==> src/rtl/dff_shift_pipe_async_reset.sv <==
// WIDTH-bit, DEPTH-stage delay line with stall, synchronous flush, per-stage valid
// tracking, parallel taps and an occupancy count; the capture edge is chosen by NEGEDGE.
`timescale 1ns/1ps
module dff_shift_pipe_async_reset #(
  parameter int unsigned      WIDTH   = 8,
  parameter int unsigned      DEPTH   = 4,
  parameter bit               NEGEDGE = 1'b1,
  parameter logic [WIDTH-1:0] RST_VAL = '0
) (
  input  logic                       clk_i,
  input  logic                       rst_i,
  input  logic                       en_i,
  input  logic                       clr_i,
  input  logic [WIDTH-1:0]           d_i,
  input  logic                       d_valid_i,
  output logic [WIDTH-1:0]           q_o,
  output logic                       q_valid_o,
  output logic [WIDTH*DEPTH-1:0]     taps_o,
  output logic [$clog2(DEPTH+1)-1:0] fill_cnt_o
);

  localparam int unsigned CntW = $clog2(DEPTH + 1);

  if (WIDTH < 1 || DEPTH < 1) begin : g_bad_param
    $error("dff_shift_pipe_async_reset: WIDTH and DEPTH must both be at least 1");
  end

  logic [DEPTH-1:0][WIDTH-1:0] s_q, s_d;
  logic [DEPTH-1:0]            v_q, v_d;
  logic [CntW-1:0]             cnt_q, cnt_d;

  always_comb begin
    s_d   = s_q;
    v_d   = v_q;
    cnt_d = cnt_q;
    if (clr_i) begin
      s_d   = {DEPTH{RST_VAL}};
      v_d   = '0;
      cnt_d = '0;
    end else if (en_i) begin
      s_d[0] = d_i;
      v_d[0] = d_valid_i;
      for (int unsigned i = 1; i < DEPTH; i++) begin
        s_d[i] = s_q[i-1];
        v_d[i] = v_q[i-1];
      end
      // Count tracks popcount(v): one word enters, the oldest leaves.
      cnt_d = cnt_q + CntW'(d_valid_i) - CntW'(v_q[DEPTH-1]);
    end
  end

  if (NEGEDGE) begin : g_negedge
    always_ff @(negedge clk_i or posedge rst_i) begin
      if (rst_i) begin
        s_q   <= {DEPTH{RST_VAL}};
        v_q   <= '0;
        cnt_q <= '0;
      end else begin
        s_q   <= s_d;
        v_q   <= v_d;
        cnt_q <= cnt_d;
      end
    end
  end else begin : g_posedge
    always_ff @(posedge clk_i or posedge rst_i) begin
      if (rst_i) begin
        s_q   <= {DEPTH{RST_VAL}};
        v_q   <= '0;
        cnt_q <= '0;
      end else begin
        s_q   <= s_d;
        v_q   <= v_d;
        cnt_q <= cnt_d;
      end
    end
  end

  assign q_o        = s_q[DEPTH-1];
  assign q_valid_o  = v_q[DEPTH-1];
  assign taps_o     = s_q;
  assign fill_cnt_o = cnt_q;

endmodule

==> config.mk <==
export PLATFORM = ihp-sg13g2
export DESIGN_NAME = dff_shift_pipe_async_reset
export DESIGN_NICKNAME = d
export VERILOG_FILES = /design/src/rtl/dff_shift_pipe_async_reset.sv
export SDC_FILE = /design/constraint.sdc
export NUM_CORES = 1
export LEC_CHECK = 0
export BUFFER_PORTS_ARGS = -buffer_cell sg13g2_buf_4
export CAP_MARGIN = 5
export CORE_AREA = 20 20 89 160
export CTS_BUF_LIST = sg13g2_buf_16
export DETAILED_ROUTE_END_ITERATION = 10
export DIE_AREA = 0 0 109 180
export GPL_ROUTABILITY_DRIVEN = 0
export MAX_ROUTING_LAYER = Metal4
export PLACE_DENSITY = 0.67
export SLEW_MARGIN = 10
export SYNTH_ARGS = -nofsm -noshare
export SYNTH_HDL_FRONTEND = slang
export SYNTH_SLANG_ARGS = --single-unit
export TNS_END_PERCENT = 100
==> constraint.sdc <==
create_clock -name clk_i -period 3.9 [get_ports clk_i]
set_clock_uncertainty 0.05 [all_clocks]
set_input_delay 0.975 -clock clk_i [delete_from_list [all_inputs] [get_ports clk_i]]
set_output_delay 0.975 -clock clk_i [all_outputs]
set_load 0.1 [all_outputs]
==> run_results.csv, run 1 <==
group,metric,value,unit
place,place_ws,0.271,ns
final_layout,layout-drive-gt1-share,26.4,%
final_layout,layout_common_cells,"73 x nand2_1, 56 x buf_4, 42 x inv_1",
synth,synth_area_per_cell,17.2,sq um
grt,grt.overflow.total,0,
critical_path,start_kind,"register",
pwr,p_leak,322,nW
drt,avgViaCountPerCell,5.09,
timing,setup_violations,0,
critical_path,critPathMaxStageDelay,0.25,ns
min_path,hold_class,"reg -> reg",
timing,hold_viol_final,0,
pwr,power_density,256,nW/um^2
critical_path,cpMaxStageDelayCell,"dfrbpq_1",
timing,slew-limit-headroom,90.9,%
critical_path,crit_chain,"buf_4",
final_layout,fill_cells,567,
pwr,seq_power_share,46.7,%
critical_path,crit_fanout,6,
critical_path,crit_family,"flip-flops",
place,hpwlAfterDp,5.18,mm
drt,drt_iter0_markers,69,
synth,syn_inst,188,
clocking,cts_setup_buffers,0,
grt,grt_use_total,7.31,%
final_layout,nNetsFinal,313,
pwr,peakVddDrop,3.73,mV
pwr,combinationalPowerShare,7.4,%
synth,yosysSeqAreaShare,59.1,%
critical_path,end_kind,"output pin",
die,ioPinCount,57,
drt,drt-total-wl,6.88,mm
clocking,clkTransAtPathRegs,0.02,ns
die,start_util,34.6,%
pwr,power_switching,251,uW
timing,holdWs,0.241,ns
critical_path,path_class,"reg -> out",
final_layout,area_growth,45.2,%
pwr,internal_power,951,uW
synth,synth_fp_nets,201,
timing,tns,0,ns
drt,routedWlPerCell,23.0,um
final_layout,layout_commonest_cell,"nand2_1",
grt,grt_first_pass_wirelength,10.9,mm
timing,drv_fanout,0,
drt,ant_nets,0,
die,core.rowCount,36,
clocking,htreeDepth,3,
final_layout,final_util,50.3,%
clocking,cts_buffer_depth,2,
flow_run,cap_violations,0,
clocking,cts_resized,0,
clocking,cts_tree,"done",
pwr,p_sw_share,20.9,%
status,outcome,"finished, final reports clean",
place,port_buffers,56,
timing,worst_pin_slew,0.228,ns
clocking,clock_latency,0.20,ns
drt,drt_drc_violations_left,0,
final_layout,final_cell_area,4690,sq um
synth,yosysWarnings,1,
grt,antenna_found_initial,0,
die,core_area,9340,sq um
grt,grt_max_degree,9,
critical_path,arrival,2.60,ns
die,taps,0,
pwr,p_clk_share,45.9,%
clocking,cts_hold_buffers,0,
synth,syn-cell-area,3230,sq um
critical_path,crit_required,2.87,ns
grt,grt_pass1_vias,1595,
place,placed_area,4070,sq um
synth,ys_ff_latch,39,
die,fp.dieW,109,um
die,die_area,19600,sq um
drt,drt_pass1_iterations,4,
drt,vias,1521,
timing,setup_ws,0.273,ns
critical_path,cp_num_buf_inv,1,
final_layout,antennaDiodeCount,0,
clocking,cts_root_buffer,"buf_16",
synth,yosysUniqueCellTypes,19,
timing,slew_viol_final,0,
die,die-height,180,um
clocking,cts_buffers,9,
timing,rsz0062_at_grt,"no",
clocking,cts_sinks,39,
==> power by group through the flow <==
stage               Clock, mW  Combinational, mW  Sequential (mW)
floorplan              0.0437             0.0289            0.596
global placement       0.0437             0.0898            0.565
detailed placement     0.0437             0.0903            0.565
CTS                     0.554             0.0907            0.561
global route            0.588             0.0954            0.562
finish                  0.552             0.0893            0.561
==> layout make-up <==
class                           count  area (sq um)  share of cell area [%]
Sequential cell                    39          1910                    40.7
Inverter                            3          29.0                   0.618
Multi-Input combinational cell    125          1050                    22.3
Timing Repair Buffer               83          1080                    23.1
Clock inverter                     40           218                    4.64
Clock buffer                        9           408                    8.70
==> flip-flops by register name, summed over array words and instances, names as in the netlist <==
register / count
fill_cnt_o: 3
q_o: 8
taps_o: 24
v_q: 4
==> final timing paths <==
check,startpoint,depth (start not counted),endpoint,slack (ns)
worst min register to register,v_q[0]$_DFFE_NP0P_,2,v_q[1]$_DFFE_NP0P_,0.24
min in group asynchronous,rst_i,2,v_q[0]$_DFFE_NP0P_,3.07
max in group asynchronous,rst_i,4,taps_o[2]$_DFFE_NP0P_,0.52
worst max register to register,v_q[3]$_DFFE_NP0P_,4,fill_cnt_o[2]$_DFFE_NP0P_,3.06
worst max-delay path,v_q[3]$_DFFE_NP0P_,1,q_valid_o,0.27
worst min-delay path,v_q[0]$_DFFE_NP0P_,2,v_q[1]$_DFFE_NP0P_,0.24
==> layer usage <==
layer	wire length, um	vias up	global-route usage [%]	share of wire (%)
Metal3	2570	16	6.46	37
Metal1	-	856	-	-
Metal5	0	-	-	0
Metal4	191	0	0	2.8
Metal2	4120	649	15.8	60
==> synth_stat cells, drive strengths merged <==
cell    instances  area [sq um]
a21oi          38           356
nand3           1          9.07
xnor2           2          29.0
nor2b           2          18.1
inv             4          34.5
dfrbpq         39          1910
nand3b          1          12.7
nand4           1          10.9
nand2          73           530
nor2            5          43.5
mux2            2          36.3
buf            20           243
==> stage by stage <==
step	power (mW)	instances
after floorplan	0.669	188
after global placement	0.698	251
after detailed placement	0.699	251
after CTS	1.21	299
after global routing	1.25	299
final	1.20	299
==> logic make-up (layout without fill, tap and decap cells) <==
family,after synthesis,count (layout),synth area share [%]
multiplexers,2,2,1.12
AND/OR/NAND/NOR,83,83,19.3
XOR/XNOR,2,2,0.898
buffers and inverters,24,135,8.59
flip-flops,39,39,59.1
AO/OA/AOI/OAI,38,38,11.0
Note: power is estimated with default switching activity, not from simulation.
==> run 2, diff against run 1 <==
Settings changed: CELL_PAD_IN_SITES_DETAIL_PLACEMENT set to 0, CELL_PAD_IN_SITES_GLOBAL_PLACEMENT set to 1, CORE_AREA 20 20 89 160 to 20 20 87 155, DIE_AREA 0 0 109 180 to 0 0 107 175, PLACE_DENSITY 0.67 to not set, PLACE_DENSITY_LB_ADDON set to 0.1.
==> run 2 against run 1 <==
Net effect: non-clock buffer count fell by 1; sequential power about the same; cell count is 0.33% lower; die area down 4.6%; first-iteration DRC count shrank 1.4%; power shrank 0.27%; critical path depth unchanged; global-route usage increased by 0.12 points; via count up 2.8%.
==> run_results.csv, run 2 (same netlist as run 1, synthesis figures left out) <==
group,metric,value,unit
die,die-height,175,um
clocking,cts_resized,0,
grt,grt.overflow.total,0,
critical_path,cp_num_buf_inv,1,
timing,setup_violations,0,
pwr,combinationalPowerShare,7.2,%
clocking,cts_tree,"done",
pwr,power,1.20,mW
die,core_area,8830,sq um
drt,vias,1564,
final_layout,multi_input_area,1050,sq um
final_layout,final_cell_area,4640,sq um
die,taps,0,
timing,worst_pin_slew,0.196,ns
place,placed_area,4020,sq um
clocking,clock_latency,0.20,ns
clocking,cts_buffer_depth,2,
drt,wl_metal4,9,um
critical_path,path_class,"reg -> out",
drt,drt_drc_violations_left,0,
clocking,cts_hold_buffers,0,
final_layout,fill_cells,526,
pwr,p_sw_share,20.9,%
pwr,peakVddDrop,2.11,mV
grt,grt_first_pass_wirelength,10.6,mm
grt,grt_pass1_vias,1650,
flow_run,cap_violations,0,
drt,avgViaCountPerCell,5.25,
clocking,cts_setup_buffers,0,
place,place_ws,0.190,ns
grt,grt_use_total,7.43,%
pwr,p_clk_share,46.0,%
place,port_buffers,56,
timing,holdWs,0.258,ns
min_path,hold_class,"reg -> reg",
grt,antenna_found_initial,0,
final_layout,layout-drive-gt1-share,25.8,%
drt,ant_nets,0,
status,outcome,"finished, final reports clean",
pwr,p_leak,293,nW
drt,drt_iter0_markers,68,
critical_path,end_kind,"output pin",
timing,hold_viol_final,0,
clocking,cts_sinks,39,
grt,grt_max_degree,9,
final_layout,layout_common_cells,"73 x nand2_1, 56 x buf_4, 42 x inv_1",
pwr,seq_power_share,46.8,%
drt,drt-total-wl,6.83,mm
drt,wl_metal3,2.87,mm
pwr,internal_power,949,uW
critical_path,crit_chain,"buf_4",
final_layout,final_util,52.6,%
critical_path,arrival,2.59,ns
timing,slew-limit-headroom,92.2,%
die,core.rowCount,35,
timing,setup_ws,0.280,ns
clocking,clkTransAtPathRegs,0.02,ns
place,place_inst,250,
final_layout,largest_reg_flops,24,
timing,slew_viol_final,0,
critical_path,crit_fanout,5,
die,fp.dieW,107,um
final_layout,regArea,1910,sq um
clocking,htreeDepth,3,
clocking,cts_buffers,9,
final_layout,antennaDiodeCount,0,
critical_path,crit_required,2.87,ns
drt,drt_pass1_iterations,4,
timing,tns,0,ns
drt,routedWlPerCell,22.9,um
final_layout,nNetsFinal,312,
clocking,cts_root_buffer,"buf_16",
drt,wl_metal2,3.94,mm
final_layout,layout_commonest_cell,"nand2_1",
timing,rsz0062_at_grt,"no",
die,start_util,36.6,%
die,ioPinCount,57,
pwr,power_density,259,nW/um^2
place,hpwlAfterDp,5.32,mm
critical_path,critPathMaxStageDelay,0.24,ns
timing,drv_fanout,0,
final_layout,area_growth,43.5,%
die,die_area,18700,sq um
critical_path,crit_family,"flip-flops",
pwr,power_switching,251,uW
critical_path,start_kind,"register",
final_layout,instances_no_fill,298,
critical_path,cpMaxStageDelayCell,"dfrbpq_1",
run 2: cell count changes in the layout (fill, tap and decap cells not counted), sizes merged:
| cell | delta |
|---|---|
| buf | -1 |
run 2: final cells by class:
cell class,instances,share of cell area [%]
repair buffers,82,22.2
inverters,3,0.626
multi-input cells,125,22.5
clock buffers,9,8.80
clock inverters,40,4.69
flip-flops and latches,39,41.2
run 2: path summary, 6_finish.rpt:
kind	start	slack [ns]	cells past startpoint	endpoint
worst max-delay path	fill_cnt_o[0]$_DFFE_NP0P_	0.28	1	fill_cnt_o[0]
worst min-delay path	taps_o[17]$_DFFE_NP0P_	0.26	2	q_o[1]$_DFFE_NP0P_
worst max register to register	fill_cnt_o[0]$_DFFE_NP0P_	3.05	3	fill_cnt_o[2]$_DFFE_NP0P_
worst min register to register	taps_o[17]$_DFFE_NP0P_	0.26	2	q_o[1]$_DFFE_NP0P_
max in group asynchronous	rst_i	0.59	4	taps_o[19]$_DFFE_NP0P_
min in group asynchronous	rst_i	2.98	3	taps_o[9]$_DFFE_NP0P_
run 2: power by group through the flow:
stage          sequential [mW]  clock (mW)  combinational (mW)
3_5_place_dp             0.565      0.0437              0.0875
2_1_floorplan            0.596      0.0437              0.0289
6_report                 0.561       0.552              0.0866
5_1_grt                  0.562       0.594              0.0920
4_1_cts                  0.561       0.556              0.0877
3_3_place_gp             0.565      0.0437              0.0860
run 2: per-layer routing:
layer	part of all wire [%]	track usage [%]
Metal2	58	14.3
Metal3	42	7.86
Metal4	0.13	0
Metal5	0	-
==> run 3, diff against run 2 <==
Settings changed: CORE_AREA 20 20 87 155 to 20 20 95 171, DIE_AREA 0 0 107 175 to 0 0 115 191, RECOVER_POWER set to 25.
==> run 3 against run 2 <==
Net effect: via count shrank 2.6%; register-to-register slack is essentially flat; die area grew 17%; combinational power shrank 0.7%; critical path depth grew 3; non-clock buffer count grew 2; sequential share of layout area is essentially flat; sequential power is essentially flat; power is essentially flat; worst hold slack lost 0.015 ns; routed wire length grew 4.1%; cell count grew 0.67%.
==> run_results.csv, run 3 (same netlist as run 1, synthesis figures left out) <==
group,metric,value,unit
status,outcome,"finished, final reports clean",
final_layout,largest_reg_flops,24,
clocking,clock_latency,0.19,ns
drt,routedWlPerCell,23.7,um
clocking,cts_buffers,9,
place,place_inst,252,
die,fp.dieW,115,um
final_layout,layout-drive-gt1-share,23.7,%
pwr,peakVddDrop,2.33,mV
grt,grt_use_total,6.62,%
clocking,cts_setup_buffers,0,
drt,wl_metal2,4.07,mm
critical_path,critPathMaxStageDelay,0.24,ns
timing,holdWs,0.243,ns
drt,wl_metal4,6,um
grt,grt.overflow.total,0,
pwr,power_density,259,nW/um^2
flow_run,cap_violations,0,
timing,slew_viol_final,0,
drt,wl_metal3,3.02,mm
drt,ant_nets,0,
clocking,cts_sinks,39,
critical_path,cpMaxStageDelayCell,"buf_1",
timing,slew-limit-headroom,90.9,%
timing,drv_fanout,0,
timing,hold_viol_final,0,
critical_path,crit_fanout,8,
die,ioPinCount,57,
final_layout,fill_cells,713,
timing,setup_ws,0.275,ns
final_layout,final_util,42.2,%
final_layout,layout_commonest_cell,"nand2_1",
critical_path,crit_required,1.96,ns
die,core_area,11000,sq um
drt,avgViaCountPerCell,5.08,
timing,tns,0,ns
die,taps,0,
die,start_util,29.5,%
critical_path,cp_num_buf_inv,4,
critical_path,crit_family,"buffers and inverters",
clocking,htreeDepth,3,
grt,grt_first_pass_wirelength,11.4,mm
final_layout,final_cell_area,4630,sq um
clocking,cts_tree,"done",
final_layout,nNetsFinal,314,
grt,grt_pass1_vias,1675,
final_layout,instances_no_fill,300,
clocking,cts_hold_buffers,0,
min_path,hold_class,"reg -> reg",
drt,drt-total-wl,7.10,mm
final_layout,layout_common_cells,"73 x nand2_1, 53 x buf_4, 42 x inv_1",
clocking,cts_buffer_depth,2,
pwr,power,1.20,mW
final_layout,antennaDiodeCount,0,
place,hpwlAfterDp,5.60,mm
timing,rsz0062_at_grt,"no",
critical_path,crit_chain,"dlygate4sd2_1 -> inv_1 -> buf_1 -> buf_8",
critical_path,arrival,1.68,ns
drt,drt_iter0_markers,64,
critical_path,start_kind,"input pin",
drt,vias,1524,
die,die-height,191,um
clocking,cts_resized,0,
grt,grt_max_degree,9,
die,die_area,22000,sq um
grt,antenna_found_initial,0,
clocking,clkTransAtPathRegs,0.03,ns
final_layout,area_growth,43.3,%
clocking,cts_root_buffer,"buf_16",
pwr,p_leak,420,nW
timing,setup_violations,0,
critical_path,end_kind,"asynchronous set/reset pin",
place,placed_area,4040,sq um
place,port_buffers,56,
drt,drt_drc_violations_left,0,
drt,drt_pass1_iterations,4,
timing,worst_pin_slew,0.227,ns
place,place_ws,0.216,ns
critical_path,path_class,"in -> async",
die,core.rowCount,39,
run 3: changes by cell type in the layout (fill, tap and decap cells not counted):
cell	before	now
buf_1	19	26
buf_2	6	3
buf_4	56	53
dlygate4sd2_1	0	1
run 3: worst register-to-register path, delay by kind of cell, from the launching register on:
kind	cells	stage delay, ns
multiplexers	1	0.17
flip-flops	1	0.23
AO/OA/AOI/OAI	1	0.11
buffers and inverters	1	0.06
AND/OR/NAND/NOR	1	0.11
run 3: final timing paths:
| path | start | endpoint | slack, ns | depth (start not counted) |
|---|---|---|---|---|
| hold / removal | v_q[0]$_DFFE_NP0P_ | v_q[1]$_DFFE_NP0P_ | 0.24 | 2 |
| min in group asynchronous | rst_i | taps_o[8]$_DFFE_NP0P_ | 3.13 | 2 |
| setup / recovery | rst_i | taps_o[23]$_DFFE_NP0P_ | 0.28 | 4 |
| setup reg to reg | v_q[3]$_DFFE_NP0P_ | fill_cnt_o[2]$_DFFE_NP0P_ | 3.05 | 4 |
| hold reg to reg | v_q[0]$_DFFE_NP0P_ | v_q[1]$_DFFE_NP0P_ | 0.24 | 2 |
| max in group clk_i | v_q[3]$_DFFE_NP0P_ | q_valid_o | 0.28 | 1 |
run 3: layout make-up:
class                   count  area [sq um]  area share (%)
clock buffers               9           408            8.81
clock inverters            40           218            4.70
multi-input cells         125          1050            22.6
repair buffers             84          1020            22.1
inverters                   3          29.0           0.626
flip-flops and latches     39          1910            41.2
run 3: routing by layer:
metal / vias to the layer above / part of all wire [%] / GRT usage [%]
Metal5: - / 0 / -
Metal4: 0 / 0.084 / 0
Metal3: 2 / 43 / 7.49
Metal2: 657 / 57 / 12.2
Metal1: 865 / - / -
run 3: power breakdown:
part,internal [mW],switching (mW)
clock network,0.367,0.186
logic,0.0254,0.0606
registers,0.555,0.00564
